`src/rtl/axi_lite_reg_bank_if.sv`:
```
// rtl/axi_lite_reg_bank_if.sv - AXI4-Lite write/read channel bundle for the register bank
interface axi_lite_reg_bank_if #(
    parameter int ADDR_W = 8
);
    logic [ADDR_W-1:0] awaddr;
    logic              awvalid;
    logic              awready;
    logic [31:0]       wdata;
    logic [3:0]        wstrb;
    logic              wvalid;
    logic              wready;
    logic [1:0]        bresp;
    logic              bvalid;
    logic              bready;
    logic [ADDR_W-1:0] araddr;
    logic              arvalid;
    logic              arready;
    logic [31:0]       rdata;
    logic [1:0]        rresp;
    logic              rvalid;
    logic              rready;

    modport master (
        output awaddr, awvalid, wdata, wstrb, wvalid, bready, araddr, arvalid, rready,
        input  awready, wready, bresp, bvalid, arready, rdata, rresp, rvalid
    );

    modport slave (
        input  awaddr, awvalid, wdata, wstrb, wvalid, bready, araddr, arvalid, rready,
        output awready, wready, bresp, bvalid, arready, rdata, rresp, rvalid
    );
endinterface

```
`src/rtl/axi_lite_reg_bank.sv`:
```
// rtl/axi_lite_reg_bank.sv - AXI4-Lite bank of R/W control registers and read-only status words
module axi_lite_reg_bank #(
    parameter int          NUM_CTRL = 4,
    parameter int          NUM_STAT = 4,
    parameter int          ADDR_W   = 8,
    parameter logic [31:0] CTRL_RST = 32'h0
) (
    input  logic                     s_axi_aclk,
    input  logic                     s_axi_aresetn,
    axi_lite_reg_bank_if.slave       s_axi,
    output logic [32*NUM_CTRL-1:0]   ctrl_out,
    output logic [NUM_CTRL-1:0]      ctrl_wr_pulse,
    input  logic [32*NUM_STAT-1:0]   stat_in,
    output logic [NUM_STAT-1:0]      stat_rd_pulse
);
    localparam int          IDX_W       = ADDR_W - 2;
    localparam logic [1:0]  RESP_OKAY   = 2'b00;
    localparam logic [1:0]  RESP_SLVERR = 2'b10;

    typedef enum logic [1:0] {W_IDLE, W_COMMIT, W_RESP} w_state_t;
    typedef enum logic       {R_IDLE, R_DATA} r_state_t;

    w_state_t          w_state_q, w_state_d;
    logic              aw_held_q, aw_held_d, w_held_q, w_held_d;
    logic [IDX_W-1:0]  widx_q, widx_d;
    logic [31:0]       wdata_q, wdata_d;
    logic [3:0]        wstrb_q, wstrb_d;
    logic              awready_q, awready_d, wready_q, wready_d;
    logic              bvalid_q, bvalid_d;
    logic [1:0]        bresp_q, bresp_d;
    logic [31:0]       ctrl_q [NUM_CTRL];
    logic [31:0]       ctrl_d [NUM_CTRL];

    r_state_t          r_state_q, r_state_d;
    logic              arready_q, arready_d, rvalid_q, rvalid_d;
    logic [31:0]       rdata_q, rdata_d;
    logic [1:0]        rresp_q, rresp_d;
    logic [NUM_STAT-1:0] spulse_q, spulse_d;

    logic [31:0]       widx_u, ridx_u;
    logic              unused_addr_bits;

    assign widx_u           = 32'(widx_q);
    assign ridx_u           = 32'(s_axi.araddr[ADDR_W-1:2]);
    assign unused_addr_bits = ^{s_axi.awaddr[1:0], s_axi.araddr[1:0]};

    // Write path: AW and W are captured independently, then committed together.
    always_comb begin
        w_state_d     = w_state_q;
        aw_held_d     = aw_held_q;
        w_held_d      = w_held_q;
        widx_d        = widx_q;
        wdata_d       = wdata_q;
        wstrb_d       = wstrb_q;
        bvalid_d      = bvalid_q;
        bresp_d       = bresp_q;
        ctrl_d        = ctrl_q;
        ctrl_wr_pulse = '0;
        unique case (w_state_q)
            W_IDLE: begin
                if (s_axi.awvalid && awready_q) begin
                    aw_held_d = 1'b1;
                    widx_d    = s_axi.awaddr[ADDR_W-1:2];
                end
                if (s_axi.wvalid && wready_q) begin
                    w_held_d = 1'b1;
                    wdata_d  = s_axi.wdata;
                    wstrb_d  = s_axi.wstrb;
                end
                if (aw_held_d && w_held_d) begin
                    w_state_d = W_COMMIT;
                end
            end
            W_COMMIT: begin
                aw_held_d = 1'b0;
                w_held_d  = 1'b0;
                bvalid_d  = 1'b1;
                bresp_d   = RESP_SLVERR;
                for (int i = 0; i < NUM_CTRL; i++) begin
                    if (widx_u == i) begin
                        bresp_d          = RESP_OKAY;
                        ctrl_wr_pulse[i] = 1'b1;
                        for (int b = 0; b < 4; b++) begin
                            if (wstrb_q[b]) begin
                                ctrl_d[i][8*b +: 8] = wdata_q[8*b +: 8];
                            end
                        end
                    end
                end
                w_state_d = W_RESP;
            end
            W_RESP: begin
                if (s_axi.bready) begin
                    bvalid_d  = 1'b0;
                    w_state_d = W_IDLE;
                end
            end
            default: w_state_d = W_IDLE;
        endcase
        awready_d = (w_state_d == W_IDLE) && !aw_held_d;
        wready_d  = (w_state_d == W_IDLE) && !w_held_d;
    end

    // Read path: the status pulse lives only for the first rvalid cycle.
    always_comb begin
        r_state_d = r_state_q;
        rvalid_d  = rvalid_q;
        rdata_d   = rdata_q;
        rresp_d   = rresp_q;
        spulse_d  = '0;
        unique case (r_state_q)
            R_IDLE: begin
                if (s_axi.arvalid && arready_q) begin
                    rvalid_d  = 1'b1;
                    r_state_d = R_DATA;
                    rdata_d   = 32'hDEAD_BEEF;
                    rresp_d   = RESP_SLVERR;
                    for (int i = 0; i < NUM_CTRL; i++) begin
                        if (ridx_u == i) begin
                            rdata_d = ctrl_q[i];
                            rresp_d = RESP_OKAY;
                        end
                    end
                    for (int j = 0; j < NUM_STAT; j++) begin
                        if (ridx_u == NUM_CTRL + j) begin
                            rdata_d     = stat_in[32*j +: 32];
                            rresp_d     = RESP_OKAY;
                            spulse_d[j] = 1'b1;
                        end
                    end
                end
            end
            R_DATA: begin
                if (s_axi.rready) begin
                    rvalid_d  = 1'b0;
                    r_state_d = R_IDLE;
                end
            end
            default: r_state_d = R_IDLE;
        endcase
        arready_d = (r_state_d == R_IDLE);
    end

    always_ff @(posedge s_axi_aclk or negedge s_axi_aresetn) begin
        if (!s_axi_aresetn) begin
            w_state_q <= W_IDLE;
            aw_held_q <= 1'b0;
            w_held_q  <= 1'b0;
            widx_q    <= '0;
            wdata_q   <= '0;
            wstrb_q   <= '0;
            awready_q <= 1'b0;
            wready_q  <= 1'b0;
            bvalid_q  <= 1'b0;
            bresp_q   <= RESP_OKAY;
            for (int i = 0; i < NUM_CTRL; i++) begin
                ctrl_q[i] <= CTRL_RST;
            end
            r_state_q <= R_IDLE;
            arready_q <= 1'b0;
            rvalid_q  <= 1'b0;
            rdata_q   <= '0;
            rresp_q   <= RESP_OKAY;
            spulse_q  <= '0;
        end else begin
            w_state_q <= w_state_d;
            aw_held_q <= aw_held_d;
            w_held_q  <= w_held_d;
            widx_q    <= widx_d;
            wdata_q   <= wdata_d;
            wstrb_q   <= wstrb_d;
            awready_q <= awready_d;
            wready_q  <= wready_d;
            bvalid_q  <= bvalid_d;
            bresp_q   <= bresp_d;
            ctrl_q    <= ctrl_d;
            r_state_q <= r_state_d;
            arready_q <= arready_d;
            rvalid_q  <= rvalid_d;
            rdata_q   <= rdata_d;
            rresp_q   <= rresp_d;
            spulse_q  <= spulse_d;
        end
    end

    for (genvar g = 0; g < NUM_CTRL; g++) begin : g_ctrl_out
        assign ctrl_out[32*g +: 32] = ctrl_q[g];
    end

    assign s_axi.awready = awready_q;
    assign s_axi.wready  = wready_q;
    assign s_axi.bvalid  = bvalid_q;
    assign s_axi.bresp   = bresp_q;
    assign s_axi.arready = arready_q;
    assign s_axi.rvalid  = rvalid_q;
    assign s_axi.rdata   = rdata_q;
    assign s_axi.rresp   = rresp_q;
    assign stat_rd_pulse = spulse_q;
endmodule

```
`src/flat_wrapper.sv`:
```
// flat-port wrapper written by rule: the top's interface ports become plain ports
module axi_lite_reg_bank_flat 
#(
    parameter int          NUM_CTRL = 4,
    parameter int          NUM_STAT = 4,
    parameter int          ADDR_W   = 8,
    parameter logic [31:0] CTRL_RST = 32'h0
)
  (s_axi_aclk, s_axi_aresetn, ctrl_out, ctrl_wr_pulse, stat_in, stat_rd_pulse, s_axi_awaddr, s_axi_awvalid, s_axi_wdata, s_axi_wstrb, s_axi_wvalid, s_axi_bready, s_axi_araddr, s_axi_arvalid, s_axi_rready, s_axi_awready, s_axi_wready, s_axi_bresp, s_axi_bvalid, s_axi_arready, s_axi_rdata, s_axi_rresp, s_axi_rvalid);
  axi_lite_reg_bank_if #(.ADDR_W(ADDR_W)) s_axi_i ();
  input  logic s_axi_aclk;
  input  logic s_axi_aresetn;
  output logic [32*NUM_CTRL-1:0] ctrl_out;
  output logic [NUM_CTRL-1:0] ctrl_wr_pulse;
  input  logic [32*NUM_STAT-1:0] stat_in;
  output logic [NUM_STAT-1:0] stat_rd_pulse;
  input wire logic [$bits(s_axi_i.awaddr)-1:0] s_axi_awaddr;
  input wire logic [$bits(s_axi_i.awvalid)-1:0] s_axi_awvalid;
  input wire logic [$bits(s_axi_i.wdata)-1:0] s_axi_wdata;
  input wire logic [$bits(s_axi_i.wstrb)-1:0] s_axi_wstrb;
  input wire logic [$bits(s_axi_i.wvalid)-1:0] s_axi_wvalid;
  input wire logic [$bits(s_axi_i.bready)-1:0] s_axi_bready;
  input wire logic [$bits(s_axi_i.araddr)-1:0] s_axi_araddr;
  input wire logic [$bits(s_axi_i.arvalid)-1:0] s_axi_arvalid;
  input wire logic [$bits(s_axi_i.rready)-1:0] s_axi_rready;
  output wire logic [$bits(s_axi_i.awready)-1:0] s_axi_awready;
  output wire logic [$bits(s_axi_i.wready)-1:0] s_axi_wready;
  output wire logic [$bits(s_axi_i.bresp)-1:0] s_axi_bresp;
  output wire logic [$bits(s_axi_i.bvalid)-1:0] s_axi_bvalid;
  output wire logic [$bits(s_axi_i.arready)-1:0] s_axi_arready;
  output wire logic [$bits(s_axi_i.rdata)-1:0] s_axi_rdata;
  output wire logic [$bits(s_axi_i.rresp)-1:0] s_axi_rresp;
  output wire logic [$bits(s_axi_i.rvalid)-1:0] s_axi_rvalid;
  assign s_axi_i.awaddr = s_axi_awaddr;
  assign s_axi_i.awvalid = s_axi_awvalid;
  assign s_axi_i.wdata = s_axi_wdata;
  assign s_axi_i.wstrb = s_axi_wstrb;
  assign s_axi_i.wvalid = s_axi_wvalid;
  assign s_axi_i.bready = s_axi_bready;
  assign s_axi_i.araddr = s_axi_araddr;
  assign s_axi_i.arvalid = s_axi_arvalid;
  assign s_axi_i.rready = s_axi_rready;
  assign s_axi_awready = s_axi_i.awready;
  assign s_axi_wready = s_axi_i.wready;
  assign s_axi_bresp = s_axi_i.bresp;
  assign s_axi_bvalid = s_axi_i.bvalid;
  assign s_axi_arready = s_axi_i.arready;
  assign s_axi_rdata = s_axi_i.rdata;
  assign s_axi_rresp = s_axi_i.rresp;
  assign s_axi_rvalid = s_axi_i.rvalid;
  axi_lite_reg_bank #(.NUM_CTRL(NUM_CTRL), .NUM_STAT(NUM_STAT), .ADDR_W(ADDR_W), .CTRL_RST(CTRL_RST)) u_core (.s_axi_aclk(s_axi_aclk), .s_axi_aresetn(s_axi_aresetn), .s_axi(s_axi_i), .ctrl_out(ctrl_out), .ctrl_wr_pulse(ctrl_wr_pulse), .stat_in(stat_in), .stat_rd_pulse(stat_rd_pulse));
endmodule
```
`config.mk`:
```
export PLATFORM = asap7
export DESIGN_NAME = axi_lite_reg_bank_flat
export DESIGN_NICKNAME = d
export VERILOG_FILES = /design/src/rtl/axi_lite_reg_bank_if.sv /design/src/rtl/axi_lite_reg_bank.sv /design/src/flat_wrapper.sv
export SDC_FILE = /design/constraint.sdc
export NUM_CORES = 1
export LEC_CHECK = 0
export BUFFER_PORTS_ARGS = -buffer_cell BUFx2_ASAP7_75t_R
export CORE_ASPECT_RATIO = 0.75
export CORE_MARGIN = 3
export CORE_UTILIZATION = 45
export CORNER = TC
export CTS_CLUSTER_SIZE = 25
export DETAILED_ROUTE_END_ITERATION = 8
export GPL_TIMING_DRIVEN = 0
export PLACE_DENSITY = 0.67
export SLEW_MARGIN = 20
export SYNTH_ARGS = -nofsm -noshare
export SYNTH_HDL_FRONTEND = slang
export SYNTH_SLANG_ARGS = --single-unit
```
`constraint.sdc`:
```
# times in ps, capacitances in fF
create_clock -name s_axi_aclk -period 410 [get_ports s_axi_aclk]
set_clock_uncertainty 20 [all_clocks]
set_input_delay 82 -clock s_axi_aclk [delete_from_list [all_inputs] [get_ports s_axi_aclk]]
set_output_delay 82 -clock s_axi_aclk [all_outputs]
set_load 2 [all_outputs]
```
==> results.md, run 1 <==
* Mapped Cells at 1208
* Drt total wl at 6030 um
* I/O Buffers at 356
* DR vias at 14600
* Fill cells at 2109
* Die Span Y at 22.9 um
* Max-cap viol count at 0
* # rows at 61
* Clock Path Buffers at 3
* Ant diodes at 0
* Status: finished, final reports clean
* GRT Total Usage at 0.106
* Pwr Density at 12400 nW/um^2
* Sequential share of power at 0.357
* WP data arrival at 293 ps
* Vias in the first global route at 12800
* Finished Layout Cells at 1979
* Number of I/O pins at 364
* Synth area leader: DFFASRHQNx1
* Worst hold path type: input port to register
* Fin crit share at 0.963
* Max transition margin at 0.384
* Primary FF master, synth: DFFASRHQNx1
* Fin util at 0.596
* Starting Density at 0.462
* Psw at 0.000995 W
* Gate power share at 0.463
* Cell area after synthesis at 171 um^2
* Register area share after synthesis at 0.484
* Top-count cell post-synth: DFFASRHQNx1
* Worst IR drop on VDD at 0.00406 V
* Final hold vios at 0
* Asr flop ratio synth at 1.00
* Initial DRC count at 362
* Synth area leaders: DFFASRHQNx1 (48%), OA21x2 (11%), NAND2x1 (6.9%)
* Crit end category: output port
* Worst EP required at 308 ps
* Setup violations, final at 0
* GPL Wtd Cong at 0.580
* DP HPWL at 4840 um
* Routed Antenna Nets at 0
* Clock latency at the later pin of the worst-skew pair at 82 ps
* Crit path launch type: register
* Net Sw Frac at 0.365
* DP Cell Count at 1906
* Cell area after layout at 220 um^2
* P_int at 0.00173 W
* Pin count of the biggest net entering global routing at 84
* M2 global-route usage at 0.234
* Placed inst area at 211 um^2
* First-pass GRT wire length at 8320 um
* Share of cells above drive strength 1 at 0.446
* Nets at 2039
* GR Util M4 at 0.0559
* Min Clock Period, post-route at 395 ps
* Core Region at 369 um^2
* Yosys warnings at 1
* Clock Power Share at 0.180
* Setup CP Type: register to output port
* Setup tns final at 0 ps
* RSZ-0062 raised after global routing: no
* H-Tree Depth at 1
* Max Transition Viols Final at 0
* Initial DRT Pass Iterations at 4
* Commonest cells in the netlist: DFFASRHQNx1 (218), INVx1 (193), OA21x2 (178)
* Hold WS at 2.18 ps
* Synth Register Bits at 218
* CTS tree: built
* Routed wire per std cell at 3.05 um
* Die Wd at 28.5 um
* Syn avg cell area at 0.141 um^2
* CTS Sinks at 218
* Synth cell types at 33
* Vias per cell at 7.35
* Overall die area at 651 um^2
* Post-synth top area share at 0.484
* Layout area overhead at 29.0%
* Gr busiest metal: M2
* Max FO, Critical Path at 7
* Clock transition at path regs at 15 ps
* Worst Tran Pin Value at 197 ps
* Maximum clock rate at 2530 MHz
* Root Driver: BUFx8
* GR Overflow Total at 0
* Pleak at 180 nW
* GR Util M3 at 0.185
* DRC Markers at 0
* CTS buffer count at 14
[registers in the layout (all words and copies together), names as in the netlist]
| signal | flops |
|---|---|
| u_core.s_axi.bresp | 1 |
| u_core.s_axi.bvalid | 1 |
| u_core.w_state_q | 2 |
| u_core.s_axi.awready | 1 |
| u_core.aw_held_q | 1 |
| u_core.s_axi.rvalid | 1 |
| u_core.wstrb_q | 4 |
| u_core.wdata_q | 32 |
| u_core.s_axi.wready | 1 |
| u_core.s_axi.rdata | 32 |
| u_core.widx_q | 6 |
| u_core.s_axi.rresp | 1 |
| u_core.s_axi.arready | 1 |
| u_core.r_state_q | 1 |
| u_core.stat_rd_pulse | 4 |
| u_core.w_held_q | 1 |
| u_core.ctrl_out | 128 |
[cell usage in the layout (no fill, tap or decap), drive strengths merged]
cell type / count
AO222: 1
TIEHI: 218
AOI22: 1
AND5: 2
AND2: 7
AO21: 95
TIELO: 2
OA22: 33
BUF: 548
OA21: 178
OR4: 2
AO221: 31
AO22: 14
NOR2: 54
INV: 193
OR3: 14
AND3: 3
AO32: 33
NOR3: 3
OA211: 24
OR5: 3
OAI21: 26
NAND2: 135
AND4: 16
OR2: 3
DFFASRHQN: 218
[logic make-up (layout without fill, tap and decap cells)]
group / count (synthesis) / after routing / synth area share
buf+inv: 310 / 741 / 0.103
flops: 218 / 218 / 0.484
simple gates: 242 / 242 / 0.131
compound gates: 436 / 436 / 0.281
other cells: 2 / 220 / 0.000513
[through the flow]
stage | total power [W] | worst slack, ps
finish | 0.00273 | 15.2
global route | 0.00283 | 0.287
CTS | 0.00273 | 2.99
detailed placement | 0.00223 | 44.4
global placement | 0.00222 | -114
floorplan | 0.00184 | 89.5
[layer usage]
metal,vias to the layer above,wire length (um)
M1,5093,-
M2,7897,2100
M3,1292,2480
M4,269,965
M5,2,489
M6,0,0
M7,-,0
[worst max-delay path: stages, from the launching register on]
cell and delay [ps]:
DFFASRHQNx1 58, BUFx6f 23, NAND2x1 10, OR5x1 46, BUFx2 36, INVx1 15, BUFx2 24
[cell type report]
cell class	count	area, um^2	area share
tap	122	3.56	0.0162
inverter	193	8.44	0.0384
sequential	218	82.6	0.375
multi-input combinational	678	70.3	0.319
clock buffer	21	5.35	0.0243
timing repair buffer	410	30.9	0.140
tie	220	9.62	0.0437
buffer	117	9.33	0.0424
[power by group through the flow]
stage,registers (W),clock network (W),logic [W]
after CTS,0.000975,0.000495,0.00126
after floorplan,0.000975,0,0.000869
final,0.000974,0.000491,0.00126
after global placement,0.000988,0,0.00123
after detailed placement,0.000989,0,0.00124
after global routing,0.000986,0.000514,0.00133
[path summary, 6_finish.rpt]
check | start | endpoint | slack, ps | cells after the start
setup / recovery | u_core.widx_q[0] | ctrl_wr_pulse[0] | 15 | 6
hold / removal | s_axi_wdata[8] | u_core.wdata_q[8] | 2 | 2
setup reg to reg | u_core.widx_q[2] | u_core.ctrl_out[55] | 59 | 6
hold reg to reg | u_core.s_axi.rvalid | u_core.s_axi.rvalid | 41 | 1
max in group asynchronous | s_axi_aresetn | u_core.wdata_q[19] | 141 | 5
min in group asynchronous | s_axi_aresetn | u_core.s_axi.rdata[6] | 11 | 3
[repair_timing]
item	CTS	global route
hold endpoints to repair	83	7
hold buffers	39	4
setup buffers	1	8
resized for setup	4	0
pin swaps	0	0
endpoints found under the setup margin	2	4
No activity file was read; power rests on OpenSTA's default activity.
==> run 2: changes to the inputs <==
- REMOVE_ABC_BUFFERS: default -> 1
==> results.md, run 2 (synthesis gave the netlist of run 1 again) <==
* Max transition margin at 0.240 (-0.144)
* CTS tree: built
* Starting Density at 0.462 (unchanged)
* Max Transition Viols Final at 0 (unchanged)
* H-Tree Depth at 1 (unchanged)
* Initial DRC count at 451 (+25%)
* Register-to-register setup slack at 17 ps (-42 ps)
* GRT Total Usage at 0.101 (-0.00415)
* Slowest cell delay on critical path at 79 ps (+21 ps)
* Failing checks: hold timing
* Max reg flops at 128 (unchanged)
* Finished Layout Cells at 1893 (-4.3%)
* Setup CP Type: register to output port
* GR Overflow Total at 0 (unchanged)
* Routed wire per std cell at 3.05 um (+0.16%)
* Final hold vios at 1 (+1)
* Crit end category: output port
* RSZ-0062 raised after global routing: no
* Number of I/O pins at 364 (unchanged)
* Slowest-stage cell, CP: OR5x2
* DP HPWL at 4440 um (-8.3%)
* Min Clock Period, post-route at 401 ps (+6.03 ps)
* Worst EP required at 308 ps (about the same)
* Status: finished, violations left
* Initial DRT Pass Iterations at 4 (unchanged)
* Maximum clock rate at 2490 MHz (-1.5%)
* Die Wd at 28.5 um (unchanged)
* Routed Antenna Nets at 0 (unchanged)
* # rows at 61 (unchanged)
* Total Power at 0.00266 W (-2.4%)
* Max FO, Critical Path at 5 (-2)
* Pleak at 174 nW (-3.0%)
* Root Driver: BUFx8
* Clock transition at path regs at 17 ps (+2 ps)
* RR Startpoint: u_core.r_state_q
* Clock latency at the later pin of the worst-skew pair at 83 ps (about the same)
* Crit path launch type: register
* Pwr Density at 12400 nW/um^2 (about the same)
* CTS Sinks at 218 (unchanged)
* Setup violations, final at 0 (unchanged)
* CTS buffer count at 14 (unchanged)
* Core Region at 369 um^2 (unchanged)
* GPL Wtd Cong at 0.547 (-5.6%)
* Ant diodes at 0 (unchanged)
* Max-cap viol count at 0 (unchanged)
* Layout area overhead at 26.0%
* R2r endpoint: u_core.s_axi.rdata[18]
* Drt total wl at 5780 um (-4.2%)
* Share of cells above drive strength 1 at 0.421 (-0.0252)
* Fill cells at 2086 (-1.1%)
* Vias per cell at 7.51 (+2.2%)
* Hold WS at -3.07 ps (-5.26 ps)
* First-pass GRT wire length at 8080 um (-2.9%)
* WP data arrival at 299 ps (+6 ps)
* I/O Buffers at 357 (+0.28%)
* Overall die area at 651 um^2 (unchanged)
* Crit path cell chain: NAND2x1, OR5x2, INVx1, BUFx2
* Worst Tran Pin Value at 243 ps (+45.9 ps)
* Clock Path Buffers at 3 (unchanged)
* Worst IR drop on VDD at 0.00438 V (+8.0%)
* Pin count of the biggest net entering global routing at 85 (+1.2%)
* DP Cell Count at 1817 (-4.7%)
* Critical path origin: u_core.widx_q[1]
* Die Span Y at 22.9 um (unchanged)
* Worst hold path type: input port to async pin
* Most frequent cells in the layout: BUFx2 (403), DFFASRHQNx1 (218), TIEHIx1 (218)
* Nets at 1950 (-4.4%)
* Vias in the first global route at 12400 (-2.5%)
* Most common cell after layout, fill and taps aside: BUFx2
* DR vias at 14200 (-2.3%)
* Fin crit share at 0.978 (+0.0147)
* DRC Markers at 0 (unchanged)
* Reg2Reg Depth at 7 (+1)
-- run 2: cell count changes in the layout (fill, tap and decap cells not counted) --
cell,previous run,this run
BUFx2,493,403
BUFx6f,7,27
BUFx3,23,10
BUFx8,8,5
BUFx4f,2,0
OR5x1,2,0
OR5x2,1,3
BUFx10,1,2
INVx13,0,1
NOR2x1,46,45
NOR2x2,8,9
-- run 2: area by class of cell --
class	count	area, um^2	area share
flip-flops and latches	218	82.6	0.384
multi-input cells	678	70.4	0.327
repair buffers	438	34.9	0.162
tie cells	220	9.62	0.0447
inverters	193	8.44	0.0393
clock buffers	23	5.32	0.0247
well taps	122	3.56	0.0165
clock inverters	1	0.219	0.00102
-- run 2: worst max-delay path, delay by kind of cell (launching register included) --
family                 cells  cell delay [ps]
flip-flops                 1               70
buffers and inverters      2               51
AND/OR/NAND/NOR            2               93
-- run 2: worst max-delay path by stage --
stage	endpoint	slack (ps)	cells past startpoint
after global placement	u_core.s_axi.rdata[21]	-194	6
after detailed placement	u_core.s_axi.rdata[21]	-71	8
final	ctrl_wr_pulse[0]	9	4
after floorplan	u_core.w_held_q	-35	2
after CTS	ctrl_wr_pulse[3]	-0.7	4
after global routing	ctrl_wr_pulse[0]	1	4
-- run 2: metrics by stage --
step / setup TNS (ps) / area (um^2) / hold slack (ps) / setup WS [ps] / util
3_5_place_dp: -1557 / 205 / 41.0 / -71.1 / 0.557
3_3_place_gp: -30431 / 201 / 40.2 / -194 / 0.543
2_1_floorplan: -1264 / 171 / 37.3 / -34.8 / -
6_report: 0 / 215 / -3.07 / 9.15 / 0.583
5_1_grt: 0 / 215 / 0.704 / 1.36 / 0.583
4_1_cts: -0.746 / 214 / 0.0729 / -0.746 / 0.580
-- run 2: timing repair --
item / CTS / global route
hold buffers: 37 / 6
pin swaps: 3 / 2
endpoints found under the hold margin: 82 / 6
gates resized for setup: 4 / 0
setup endpoints to repair: 26 / 4
setup buffers: 4 / 5
-- run 2: metal layers --
| layer | vias to the layer above | wire length (um) | part of all wire | global-route usage |
|---|---|---|---|---|
| M5 | 6 | 428 | 0.074 | 0.0441 |
| M7 | - | 4 | 0.00069 | 0.000684 |
| M6 | 4 | 0 | 0 | 0 |
| M2 | 7771 | 1940 | 0.34 | 0.224 |
| M1 | 4918 | - | - | - |
| M3 | 1265 | 2400 | 0.41 | 0.178 |
| M4 | 259 | 1000 | 0.17 | 0.0572 |
-- run 2: where the power goes --
part	switching, W	internal, W	leakage [nW]
sequential	0.000194	0.000869	34.7
combinational	0.000547	0.000553	131
clock	0.000230	0.000270	8.38
total	0.000972	0.00169	174
==> run 3: changes to the inputs <==
- CORE_MARGIN: 3 -> default
==> results.md, run 3 (synthesis gave the netlist of run 1 again) <==
* Status: finished, final reports clean
* Most frequent cells in the layout: BUFx2 (398), DFFASRHQNx1 (218), TIEHIx1 (218)
* Ant diodes at 0 (unchanged)
* Initial DRC count at 363 (-20%)
* Worst Tran Pin Value at 257 ps (+14.2 ps)
* DP Cell Count at 1824 (+0.39%)
* Max-cap viol count at 0 (unchanged)
* # rows at 62 (+1.6%)
* Worst Min Path Start: s_axi_wdata[14]
* DP HPWL at 3760 um (-15%)
* Crit path cell chain: NAND2x1, OR5x2, INVx1, BUFx2
* Vias in the first global route at 12600 (+1.3%)
* Die Wd at 24.5 um (-14%)
* Root Driver: BUFx8
* Placed inst area at 207 um^2 (+0.52%)
* Drt total wl at 5110 um (-12%)
* Worst path bufs/invs at 2 (unchanged)
* CTS buffer count at 13 (-1)
* DR WL M4 at 783 um (-22%)
* Die Span Y at 18.9 um (-17%)
* Initial DRT Pass Iterations at 4 (unchanged)
* Worst IR drop on VDD at 0.00427 V (-2.5%)
* H-Tree Depth at 1 (unchanged)
* WP data arrival at 296 ps (-3 ps)
* WL M3 at 2240 um (-6.4%)
* RSZ-0062 raised after global routing: no
* Max Transition Viols Final at 0 (unchanged)
* Pleak at 174 nW (about the same)
* Max transition margin at 0.196 (-0.0443)
* CTS tree: built
* Clock Path Buffers at 3 (unchanged)
* CTS Sinks at 218 (unchanged)
* Slowest cell delay on critical path at 81 ps (+2 ps)
* GR Overflow Total at 0 (unchanged)
* Setup violations, final at 0 (unchanged)
* Number of I/O pins at 364 (unchanged)
* Cell area after layout at 215 um^2 (about the same)
* Hold WS at 3.37 ps (+6.44 ps)
* DR vias at 14300 (+0.70%)
* Routed Antenna Nets at 0 (unchanged)
* Crit end category: output port
* Most common cell after layout, fill and taps aside: BUFx2
* RR Startpoint: u_core.widx_q[4]
* First-pass GRT wire length at 7400 um (-8.5%)
* Nets at 1949 (-0.051%)
* Worst EP required at 308 ps (about the same)
* Clock transition at path regs at 22 ps (+5 ps)
* Routed wire per std cell at 2.70 um (-12%)
* Starting Density at 0.455 (-0.00745)
* Setup CP Type: register to output port
* Max FO, Critical Path at 5 (unchanged)
* Slowest-stage cell, CP: OR5x2
* Overall die area at 462 um^2 (-29%)
* Top delay family on crit path: simple AND/OR/NAND/NOR gates
* Clock latency at the later pin of the worst-skew pair at 83 ps (about the same)
* Pin count of the biggest net entering global routing at 83 (-2.4%)
* Crit path launch type: register
* Finished Layout Cells at 1893 (unchanged)
* Worst hold path type: input port to register
* GRT Total Usage at 0.130 (+0.0282)
* Total Power at 0.00262 W (-1.8%)
* Vias per cell at 7.57 (+0.70%)
* I/O Buffers at 357 (unchanged)
* Layout area overhead at 26.0% (about the same)
* Critical path origin: u_core.widx_q[4]
* Pwr Density at 12200 nW/um^2 (-1.8%)
* DRC Markers at 0 (unchanged)
* Min Clock Period, post-route at 398 ps (-3.30 ps)
* M2 WL at 1850 um (-4.8%)
* Core Region at 375 um^2 (+1.6%)
* Max reg flops at 128 (unchanged)
* Share of cells above drive strength 1 at 0.419 (-0.00122)
* Fin crit share at 0.970 (-0.00805)
* Final hold vios at 0 (-1)
* GPL Wtd Cong at 0.559 (+2.0%)
* Maximum clock rate at 2520 MHz (+0.83%)
==> run 3: changes by cell type in the layout (fill, tap and decap cells not counted), sizes merged <==
cell / delta
BUF: -5
INV: +3
==> run 3: final timing paths <==
path                                   endpoint  slack, ps  cells past startpoint
min                          u_core.wdata_q[14]          3                      2
max reg2reg                 u_core.ctrl_out[87]         48                      4
max                            ctrl_wr_pulse[0]         12                      4
min reg2reg                 u_core.s_axi.rvalid         42                      1
max in group asynchronous  u_core.ctrl_out[105]        223                      4
min in group asynchronous   u_core.ctrl_out[52]         17                      3
==> run 3: what timing repair did <==
item / 4_1_cts / 5_1_grt
cloned: 0 / 0
hold buffers: 38 / 2
resized for setup: 2 / 0
pin swaps: 1 / 0
setup buffers: 5 / 2
endpoints found under the hold margin: 54 / 2
endpoints found under the setup margin: 2 / 2
==> run 3: area by class of cell <==
class	instances	area [um^2]
tie	220	9.62
clock inverter	4	0.365
sequential	218	82.6
multi-input combinational	678	70.3
inverter	193	8.44
clock buffer	18	4.46
fill	2098	160
timing repair buffer	438	35.5
tap	124	3.62
==> run 3: metrics by stage <==
stage / utilization / TNS, ps / setup slack, ps
floorplan: - / -1264 / -34.8
global placement: 0.535 / -30986 / -206
detailed placement: 0.551 / -228 / -21.2
CTS: 0.572 / 0 / 4.59
global route: 0.573 / 0 / 4.14
finish: 0.573 / 0 / 12.4
==> run 3: power by group <==
| group | switching (W) | internal (W) | leakage, nW |
|---|---|---|---|
| clock network | 0.000224 | 0.000231 | 7.26 |
| logic | 0.000538 | 0.000559 | 132 |
| registers | 0.000196 | 0.000868 | 34.7 |
| total | 0.000958 | 0.00166 | 174 |
==> run 3: routing by layer <==
metal | up-vias | part of all wire | track usage
M1 | 4915 | - | -
M2 | 7814 | 0.36 | 0.327
M3 | 1346 | 0.44 | 0.241
M4 | 236 | 0.15 | 0.0419
M5 | 6 | 0.046 | 0.0330
M6 | 6 | 0 | 0
M7 | - | 0 | 0
